## src/rtl/led_seq_pkg.sv

```systemverilog
// Shared encodings for the LED pattern sequencer: pattern modes and
// the BOUNCE sweep direction.
package led_seq_pkg;

    typedef enum logic [1:0] {
        MODE_BLINK  = 2'b00,
        MODE_SHIFT  = 2'b01,
        MODE_BOUNCE = 2'b10,
        MODE_FILL   = 2'b11
    } mode_e;

    typedef enum logic {
        DIR_UP   = 1'b0,
        DIR_DOWN = 1'b1
    } dir_e;

endpackage

```

## src/rtl/tick_edge_det.sv

```systemverilog
// Rising-edge detector for the divided tick, gated by the step enable.
// tick_q resets high so a tick already high at reset release is not
// mistaken for a fresh edge.
module tick_edge_det (
    input  logic clk_i,
    input  logic rst_i,
    input  logic tick_i,
    input  logic en_i,
    output logic step_o
);

    logic tick_q;

    // Track the previous tick level every cycle, independent of enable,
    // so an edge seen while disabled is consumed rather than deferred.
    always_ff @(posedge clk_i) begin
        if (rst_i) tick_q <= 1'b1;
        else       tick_q <= tick_i;
    end

    assign step_o = tick_i & ~tick_q & en_i;

endmodule

```

## src/rtl/led_pattern_seq.sv

```systemverilog
// LED pattern sequencer: steps BLINK / SHIFT / BOUNCE / FILL patterns on
// each enabled rising edge of tick_i. A mode change seen on a step loads
// the new mode's start pattern instead of advancing.
module led_pattern_seq
    import led_seq_pkg::*;
#(
    parameter int N_LEDS = 8
) (
    input  logic              clk_i,
    input  logic              rst_i,
    input  logic              tick_i,
    input  logic              en_i,
    input  logic [1:0]        mode_i,
    output logic [N_LEDS-1:0] led_o,
    output logic              step_o,
    output logic              wrap_o
);

    localparam int CW = $clog2(N_LEDS + 1);
    localparam logic [N_LEDS-1:0] ALL_ONES = '1;
    localparam logic [N_LEDS-1:0] BIT0     = N_LEDS'(1);

    logic              step_ev;
    mode_e             mode_q, mode_d, mode_in;
    dir_e              dir_q, dir_d;
    logic [CW-1:0]     count_q, count_d;
    logic [N_LEDS-1:0] led_q, led_d;
    logic              step_q, wrap_q, wrap_d;

    // Lowest n bits set; n may equal N_LEDS, so no shift-and-subtract.
    function automatic logic [N_LEDS-1:0] fill_mask(input logic [CW-1:0] n);
        logic [N_LEDS-1:0] m;
        m = '0;
        for (int i = 0; i < N_LEDS; i++)
            if (i < int'(n)) m[i] = 1'b1;
        return m;
    endfunction

    tick_edge_det u_edge (
        .clk_i  (clk_i),
        .rst_i  (rst_i),
        .tick_i (tick_i),
        .en_i   (en_i),
        .step_o (step_ev)
    );

    assign mode_in = mode_e'(mode_i);

    // Next-state: mode reload has priority over advancing the pattern.
    always_comb begin
        mode_d  = mode_q;
        dir_d   = dir_q;
        count_d = count_q;
        led_d   = led_q;
        wrap_d  = 1'b0;
        if (step_ev) begin
            if (mode_in != mode_q) begin
                mode_d  = mode_in;
                led_d   = (mode_in == MODE_BLINK) ? ALL_ONES : BIT0;
                dir_d   = DIR_UP;
                count_d = CW'(1);
            end else begin
                case (mode_q)
                    MODE_BLINK: begin
                        led_d  = ~led_q;
                        wrap_d = (led_q == ALL_ONES);
                    end
                    MODE_SHIFT: begin
                        led_d  = {led_q[N_LEDS-2:0], led_q[N_LEDS-1]};
                        wrap_d = led_q[N_LEDS-1];
                    end
                    MODE_BOUNCE: begin
                        case (dir_q)
                            DIR_UP: begin
                                led_d = led_q << 1;
                                // Turn around as soon as the MSB is reached.
                                if (led_q[N_LEDS-2]) dir_d = DIR_DOWN;
                            end
                            DIR_DOWN: begin
                                led_d = led_q >> 1;
                                if (led_q[1]) begin
                                    dir_d  = DIR_UP;
                                    wrap_d = 1'b1;
                                end
                            end
                            default: dir_d = DIR_UP;
                        endcase
                    end
                    MODE_FILL: begin
                        if (count_q == CW'(N_LEDS)) begin
                            count_d = '0;
                            led_d   = '0;
                            wrap_d  = 1'b1;
                        end else begin
                            count_d = count_q + CW'(1);
                            led_d   = fill_mask(count_d);
                        end
                    end
                    default: mode_d = MODE_BLINK;
                endcase
            end
        end
    end

    // State and output registers; reset discards all pattern state.
    always_ff @(posedge clk_i) begin
        if (rst_i) begin
            mode_q  <= MODE_BLINK;
            dir_q   <= DIR_UP;
            count_q <= '0;
            led_q   <= '0;
            step_q  <= 1'b0;
            wrap_q  <= 1'b0;
        end else begin
            mode_q  <= mode_d;
            dir_q   <= dir_d;
            count_q <= count_d;
            led_q   <= led_d;
            step_q  <= step_ev;
            wrap_q  <= wrap_d;
        end
    end

    assign led_o  = led_q;
    assign step_o = step_q;
    assign wrap_o = wrap_q;

endmodule
```

## config.mk

```make
export PLATFORM = ihp-sg13g2
export DESIGN_NAME = led_pattern_seq
export DESIGN_NICKNAME = d
export VERILOG_FILES = /design/src/rtl/led_seq_pkg.sv /design/src/rtl/tick_edge_det.sv /design/src/rtl/led_pattern_seq.sv
export SDC_FILE = /design/constraint.sdc
export NUM_CORES = 1
export LEC_CHECK = 0
export BUFFER_PORTS_ARGS = -buffer_cell sg13g2_buf_4
export CAP_MARGIN = 5
export CORE_AREA = 18 18 83 86
export CTS_BUF_LIST = sg13g2_buf_4
export DETAILED_ROUTE_END_ITERATION = 12
export DIE_AREA = 0 0 101 104
export GPL_TIMING_DRIVEN = 0
export PLACE_DENSITY_LB_ADDON = 0.3
export RECOVER_POWER = 50
export SYNTH_ARGS = -nofsm -noshare
export SYNTH_HDL_FRONTEND = slang
export SYNTH_SLANG_ARGS = --single-unit
```

## constraint.sdc

```tcl
create_clock -name clk_i -period 1.99 [get_ports clk_i]
set_clock_uncertainty 0.05 [all_clocks]
set_input_delay 0.199 -clock clk_i [delete_from_list [all_inputs] [get_ports clk_i]]
set_output_delay 0.199 -clock clk_i [all_outputs]
set_load 0.01 [all_outputs]
```

==> impl_results.md, run 1 <==
- RSZ-0062 raised after global routing: false
- Worst EP required: 1.99 ns
- Final RePlAce weighted congestion: 0.489
- Global-route wire length before repair: approximately 8 mm
- GRT Overall Usage: 0.0683
- 1st-pass router iterations: 4
- Seq/Total Area, Yosys: 0.359
- Nets@finish: 219
- Resized cells post-CTS: 0
- Design Power: 0.744 mW
- Vias in the first global route: 1355
- CTS Sinks: 18
- Antenna violations before repair: 0
- Post-route antenna net violation count: 0
- Crit-path max FO: 8
- Cell taking the most area after synthesis: dfrbpq_1
- DR vias: ~1400
- Dpl hpwl: 3.75 mm
- Ant diodes: 0
- Pleak: 92.8 nW
- PortBufs: 14
- Clk slew on worst S/H paths: about 0.040 ns
- Top cells by area, synth: dfrbpq_1 36%, o21ai_1 7.4%, a21oi_1 5.5%
- Crit path capture type: flop
- Cell row count: 17
- Netlist cell types: 35
- Synthesized area: ~2500 µm²
- Drt wl/cell: 22.0 µm
- Die X: 101 µm
- Most common cell in the netlist: o21ai_1
- Yosys warnings: 1
- Clk buf depth: 2
- Max Fclk: 748 MHz
- Starting density of the core: 0.594
- Final core utilization: 0.705
- Critical path type: reg -> reg
- Tapcells: 0
- CP Data Arrival Time: 1.34 ns
- Register bit total from synthesis: 18
- Nature of the critical path startpoint: flop
- Worst-margin pin slew: 0.378 ns
- Most common library cells after synthesis: 20 x o21ai_1, 18 x dfrbpq_1, 15 x a21oi_1, 14 x nand2_1, 13 x nor2_1
- Final Hold Violating Endpoints: 0
- Final worst-path cycle share: 0.672
- Total gr overflow: 0
- Ratio of cells with drive above 1 in the final layout: 0.127
- CTS Hold Buffers Added: 0
- Fin Hold WS: 0.135 ns
- Io pins: 16
- Pin count of the biggest net entering global routing: 9
- Synth Flop Type: dfrbpq_1
- MaxCap Viol Count: 0
- Die height: 104 µm
- Peak supply drop: 1550 µV
- Total die area: 10500 µm²
- HP Class: in -> reg
- DRT Wirelength: 4.68 mm
- Slew Viols, Final: 0
- # setup viols final: 0
- H-tree depth: 2
- Mean Syn Cell Area: 14.8 µm²
- Flop2flop setup slack: 0.65 ns
- Root Driver: buf_4
- Pwr/cell area: 256 nW/µm²
- Drt initial violations: 161
- Pins over their fanout limit: 0
- Relative slew slack: 0.849
- Status: finished clean
- Post-layout min period: 1.34 ns
- Synth Instances: around 170
- Setup TNS: 0 ns
- CTS tree: built
- Vias per cell: roughly 6.4
- Area share of the largest cell type after synthesis: 0.359
- Skew-Pair Late Insertion Delay: ~0.19 ns
- # Post-CTS Setup Buffers: 0
- DRC: 0
- Num CTS Buffers: 5
- Synth-to-Final Area Change: 18.5%
- Placeable Area: 4130 µm²
==> cells by family (layout without fill, tap and decap cells) <==
kind of cell           count (synthesis)  after routing  synth area share
AND/OR/NAND/NOR                       70             70             0.259
multiplexers                           4              4            0.0377
other                                  1             18           0.00295
buffers and inverters                 19             49             0.109
XOR/XNOR                               3              3            0.0177
AO/OA/AOI/OAI                         51             51             0.215
flip-flops                            18             18             0.359
==> cell type report <==
| class | instances | area (µm²) |
|---|---|---|
| clock buffers | 5 | 72.6 |
| tie cells | 18 | 131 |
| fillers | 208 | 1220 |
| flip-flops and latches | 18 | 882 |
| plain buffers | 11 | 212 |
| inverters | 8 | 54.4 |
| multi-input cells | 128 | 1300 |
| clock inverters | 2 | 10.9 |
| repair buffers | 23 | 254 |
==> report_power, final <==
| group | internal [mW] | switching [mW] |
|---|---|---|
| Sequential | 0.497 | 0.00603 |
| Combinational | 0.0282 | 0.0357 |
| Clock | 0.0952 | 0.0823 |
==> placed cells by master, fill, tap and decap left out, types with 6 or more instances in the layout <==
cell,n
a21oi_1,15
a221oi_1,9
buf_1,13
buf_4,9
dfrbpq_1,18
dlygate4sd2_1,8
inv_1,8
nand2_1,15
nand3_1,7
nor2_1,13
nor3_1,6
o21ai_1,20
tiehi,18
==> state kept, by name (all words and copies together) (netlist names) <==
| register | flops |
|---|---|
| led_o | 8 |
| count_q | 4 |
| mode_q | 2 |
| dir_q | 1 |
| step_o | 1 |
| u_edge.tick_q | 1 |
| wrap_o | 1 |
==> per-stage QoR <==
| step | cells | worst slack (ns) | instance area, µm² |
|---|---|---|---|
| final | 213 | 0.653 | 2910 |
| after detailed placement | 206 | 0.663 | 2850 |
| after CTS | 213 | 0.663 | 2930 |
| after global placement | 197 | 0.836 | 2780 |
| after floorplan | 183 | 1.01 | 2580 |
| after global routing | 213 | 0.561 | 2910 |
==> per-layer routing <==
metal	wire length, µm	GRT usage
Metal2	2330	0.180
Metal3	2000	0.101
Metal4	348	0.00614
Metal5	0	0
==> worst paths after layout <==
path / cells after the start / start / to
setup / recovery: 6 / count_q[0] / led_o[2]
hold / removal: 2 / rst_i / led_o[2]
setup reg to reg: 6 / count_q[0] / led_o[2]
hold reg to reg: 2 / led_o[2] / led_o[2]
==> critical path, cell delays in order, from the launching register on <==
cell      delay (ns)
dfrbpq_1        0.21
buf_16          0.09
buf_1           0.16
and4_1          0.23
nor2_2          0.06
a221oi_1        0.25
a221oi_1        0.15
(Power assumes the default switching activity.)
==> run 2: changes to the inputs <==
==> constraint.sdc (replaced) <==
create_clock -name clk_i -period 1.3 [get_ports clk_i]
set_clock_uncertainty 0.05 [all_clocks]
set_input_delay 0.13 -clock clk_i [delete_from_list [all_inputs] [get_ports clk_i]]
set_output_delay 0.13 -clock clk_i [all_outputs]
set_load 0.01 [all_outputs]
==> impl_results.md, run 2 (synthesis results as in run 1) <==
- Status: finished clean
- Hold Crit Depth: 2
- Critical path's slowest cell: dfrbpq_1
- Worst EP required: 1.31 ns
- Pleak: ~92 nW
- Flop2flop setup slack: roughly 0.081 ns
- Pin count of the biggest net entering global routing: 9
- WHS Endpoint: led_o[2]
- DRC: 0
- Die X: 101 µm
- CTS Hold Buffers Added: 0
- Post-layout min period: ~1.2 ns
- Vias per cell: 6.43
- Non-Filler Instances: 216
- Drt wl/cell: 22.0 µm
- Placeable Area: approximately 4100 µm²
- CP Data Arrival Time: 1.23 ns
- Final worst-path cycle share: 0.938
- GRT Overall Usage: 0.0687
- Slowest stage delay, CP: 0.21 ns
- Antenna violations before repair: 0
- Cell row count: 17
- MaxCap Viol Count: 0
- Final RePlAce weighted congestion: 0.489
- Crit-path max FO: 8
- Clk slew on worst S/H paths: 0.04 ns
- Slew Viols, Final: 0
- CTS Sinks: 18
- 1st-pass router iterations: 4
- Nets@finish: ~220
- Starting density of the core: 0.594
- Io pins: 16
- Crit-path cells: buf_16 > buf_2 > and4_1 > nor2_2 > a221oi_1 > buf_2 > a221oi_1
- PortBufs: 14
- HP Class: in -> reg
- # setup viols final: 0
- Hold_sp: rst_i
- Final Hold Violating Endpoints: 0
- Crit Reg-Reg Endpoint: led_o[2]
- Pins over their fanout limit: 0
- Design Power: roughly 1.1 mW
- Nature of the critical path startpoint: flop
- Critical path type: reg -> reg
- Ratio of cells with drive above 1 in the final layout: 0.148
- Peak supply drop: 1640 µV
- Clk buf depth: 2
- H-tree depth: 2
- Tapcells: 0
- CTS tree: built
- Die height: roughly 100 µm
- Inst Count DP: about 210
- Total gr overflow: 0
- R2R depth: 7
- Drt initial violations: between 150 and 200
- DR vias: 1389
- Delay-heaviest family, CP: buffers and inverters
- Max Fclk: 820 MHz
- Ant diodes: 0
- Buf/Inv on CP: 3
- Total die area: about 11000 µm²
- Worst-margin pin slew: 0.198 ns
- Relative slew slack: 0.921
- Global-route wire length before repair: 8.02 mm
- Most frequent cells in the layout: 20 x o21ai_1, 18 x dfrbpq_1, 18 x tiehi
- Commonest non-fill, non-tap cell in the layout: o21ai_1
- Synth-to-Final Area Change: 19.8%
- DRT Wirelength: 4.75 mm
- Root Driver: buf_4
- Vias in the first global route: 1358
- RSZ-0062 raised after global routing: false
- Skew-Pair Late Insertion Delay: approximately 0.19 ns
- Num CTS Buffers: 5
- Crit path capture type: flop
- Dpl hpwl: 3.75 mm
- Pwr/cell area: 388 nW/µm²
- Post-route antenna net violation count: 0
- Max reg flops: 8
- R2r startpoint: count_q[0]
run 2: changes by cell type in the layout (fill, tap and decap cells not counted), sizes merged:
cell | previous run | this run
buf | 31 | 34
run 2: stage by stage:
step                hold WS (ns)   util  setup WS (ns)  setup TNS [ns]  area [µm²]
finish                    0.0705  0.712         0.0808               0        2940
global route              0.0570  0.712        0.00241               0        2940
CTS                       0.0519  0.712         0.0462               0        2940
detailed placement         0.259  0.689        -0.0265         -0.0288        2850
global placement           0.269  0.673          0.156               0        2780
floorplan                  0.186      -          0.317               0        2580
run 2: report_power, final:
group	total, mW	switching (mW)	internal (mW)
Clock	0.272	0.126	0.146
Combinational	0.100	0.0553	0.0450
Sequential	0.770	0.00914	0.761
Total	1.14	0.191	0.951
run 2: repair_timing:
action                                  in CTS  in global routing
setup buffers                                1                  2
gates resized for setup                      0                  3
pin swaps                                    1                  1
endpoints found under the setup margin       3                  7
hold endpoints to repair                     0                  0
run 2: worst register-to-register path, stage by stage, from the launching register on:
cell and delay [ns]:
dfrbpq_1 0.21, buf_16 0.09, buf_2 0.11, and4_1 0.21
nor2_2 0.06, a221oi_1 0.15, buf_2 0.13, a221oi_1 0.08
run 2: area by class of cell:
class,instances,area (µm²)
clock buffer,5,72.6
inverter,8,54.4
fill,202,1190
tie,18,131
clock inverter,2,10.9
buffer,11,212
timing repair buffer,26,285
multi-input combinational,128,1300
sequential,18,882
run 2: routing by layer:
layer | global-route usage | wire length [µm] | share of wire | vias up
Metal4 | 0.00614 | 472 | 0.099 | 3
Metal5 | 0 | 15 | 0.0032 | -
Metal2 | 0.181 | 2290 | 0.48 | 620
Metal3 | 0.101 | 1980 | 0.42 | 77
Metal1 | - | - | - | 689
run 2: worst max path at each step:
stage | startpoint | endpoint | depth (start not counted)
2_1_floorplan | count_q[0] | led_o[2] | 5
3_3_place_gp | mode_q[0] | led_o[5] | 6
3_5_place_dp | count_q[0] | led_o[2] | 6
4_1_cts | count_q[0] | led_o[2] | 7
5_1_grt | count_q[0] | led_o[2] | 7
6_report | count_q[0] | led_o[2] | 7
==> run 3: changes to the inputs <==
--- a/config.mk
+++ b/config.mk
@@ -11,7 +11,6 @@
 export CTS_BUF_LIST = sg13g2_buf_4
 export DETAILED_ROUTE_END_ITERATION = 12
 export DIE_AREA = 0 0 101 104
-export GPL_TIMING_DRIVEN = 0
 export PLACE_DENSITY_LB_ADDON = 0.3
 export RECOVER_POWER = 50
 export SYNTH_ARGS = -nofsm -noshare
==> impl_results.md, run 3 (synthesis results as in run 1) <==
- Status: finished clean
- Critical path's slowest cell: dfrbpq_1
- Crit path capture type: flop
- Pin count of the biggest net entering global routing: 9
- Vias in the first global route: 1295
- Max reg flops: 8
- # Post-CTS Setup Buffers: 0
- Io pins: 16
- CTS tree: built
- Post-layout min period: 1.20 ns
- WP depth: 5
- R2r startpoint: mode_q[1]
- Worst-margin pin slew: 0.325 ns
- Drt initial violations: 179
- Pleak: around 98 nW
- Global-route wire length before repair: roughly 7.8 mm
- Total gr overflow: 0
- Cell row count: 17
- CP Data Arrival Time: 1.20 ns
- Die height: approximately 100 µm
- GRT Overall Usage: 0.0671
- Setup ws final: between 0.1 and 0.15 ns
- CTS Sinks: 18
- Slew Viols, Final: 0
- R2R depth: 5
- Total die area: 10500 µm²
- RSZ-0062 raised after global routing: false
- Placeable Area: 4130 µm²
- Nets@finish: 213
- Commonest non-fill, non-tap cell in the layout: o21ai_1
- 1st-pass router iterations: 4
- Final worst-path cycle share: 0.922
- CP Launch Point: mode_q[1]
- CTS Hold Buffers Added: 0
- Delay-heaviest family, CP: compound AO/OA/AOI/OAI gates
- Slowest stage delay, CP: 0.28 ns
- HP Class: in -> reg
- Worst EP required: about 1.3 ns
- Setup WS pre-CTS: between 0.1 and 0.15 ns
- Max Fclk: 835 MHz
- Nature of the critical path startpoint: flop
- Final RePlAce weighted congestion: 0.488
- Peak supply drop: between 2000 and 3000 µV
- DR vias: 1378
- H-tree depth: 2
- Skew-Pair Late Insertion Delay: roughly 0.19 ns
- Ant diodes: 0
- Crit-path cells: buf_1 > o21ai_1 > a22oi_1 > o21ai_1 > nor3_1
- Critical path type: reg -> reg
- Most frequent cells in the layout: 20 x o21ai_1, 18 x dfrbpq_1, 18 x tiehi
- Ratio of cells with drive above 1 in the final layout: 0.0918
- Post-route antenna net violation count: 0
- Drt wl/cell: 23.3 µm
- Hold Crit Depth: 2
- Pwr/cell area: 418 nW/µm²
- Fin Hold WS: 0.0745 ns
- Hold_sp: rst_i
- Tapcells: 0
- Num CTS Buffers: 5
- PortBufs: 15
- Design Power: approximately 1.1 mW
- Buf/Inv on CP: 1
- Most frequent CP cell: o21ai_1
- DRT Wirelength: around 4.8 mm
- Clk slew on worst S/H paths: 0.04 ns
- MaxCap Viol Count: 0
- Synth-to-Final Area Change: 11.4%
- Antenna violations before repair: 0
- Starting density of the core: 0.594
- Crit-path max FO: 8
- Pins over their fanout limit: 0
- Filler Cells Inserted: about 220
- Root Driver: buf_4
- Clk buf depth: 2
- Final Hold Violating Endpoints: 0
- Relative slew slack: 0.871
- DRC: 0
- Die X: 101 µm
- Resized cells post-CTS: 0
- Dpl hpwl: approximately 3.7 mm
- # setup viols final: 0
- Setup TNS: 0 ns
- Vias per cell: 6.66
[run 3: changes by cell type in the layout (fill, tap and decap cells not counted)]
cell,before,now
buf_16,2,0
buf_1,11,15
buf_2,9,1
buf_8,3,0
[run 3: worst paths after layout]
kind	endpoint	slack, ns
max	led_o[5]	0.10
min	u_edge.tick_q	0.07
max reg2reg	led_o[5]	0.10
min reg2reg	led_o[5]	0.33
[run 3: report_power, final]
part / switching, mW / internal [mW]
clock: 0.137 / 0.146
combinational: 0.0530 / 0.0361
sequential: 0.0112 / 0.760
[run 3: layout make-up]
type	count	area [µm²]	share of cell area
inverter	8	54.4	0.0199
timing repair buffer	28	292	0.107
multi-input combinational	128	1300	0.473
clock inverter	2	10.9	0.00398
clock buffer	5	72.6	0.0265
sequential	18	882	0.322
tie	18	131	0.0477
[run 3: per-layer routing]
metal   wire length, µm  vias up  global-route usage  part of all wire
Metal1                -      671                   -                 -
Metal2             2480      646               0.191              0.51
Metal3             2010       61              0.0926              0.42
Metal4              333        0                   0             0.069
Metal5                0        -                   0                 0
[run 3: per-stage QoR]
stage               cell area (µm²)  cells   util
global route                   2740    207  0.662
global placement               2680    200  0.648
floorplan                      2580    183      -
detailed placement             2680    200  0.648
finish                         2740    207  0.662
CTS                            2760    207  0.669
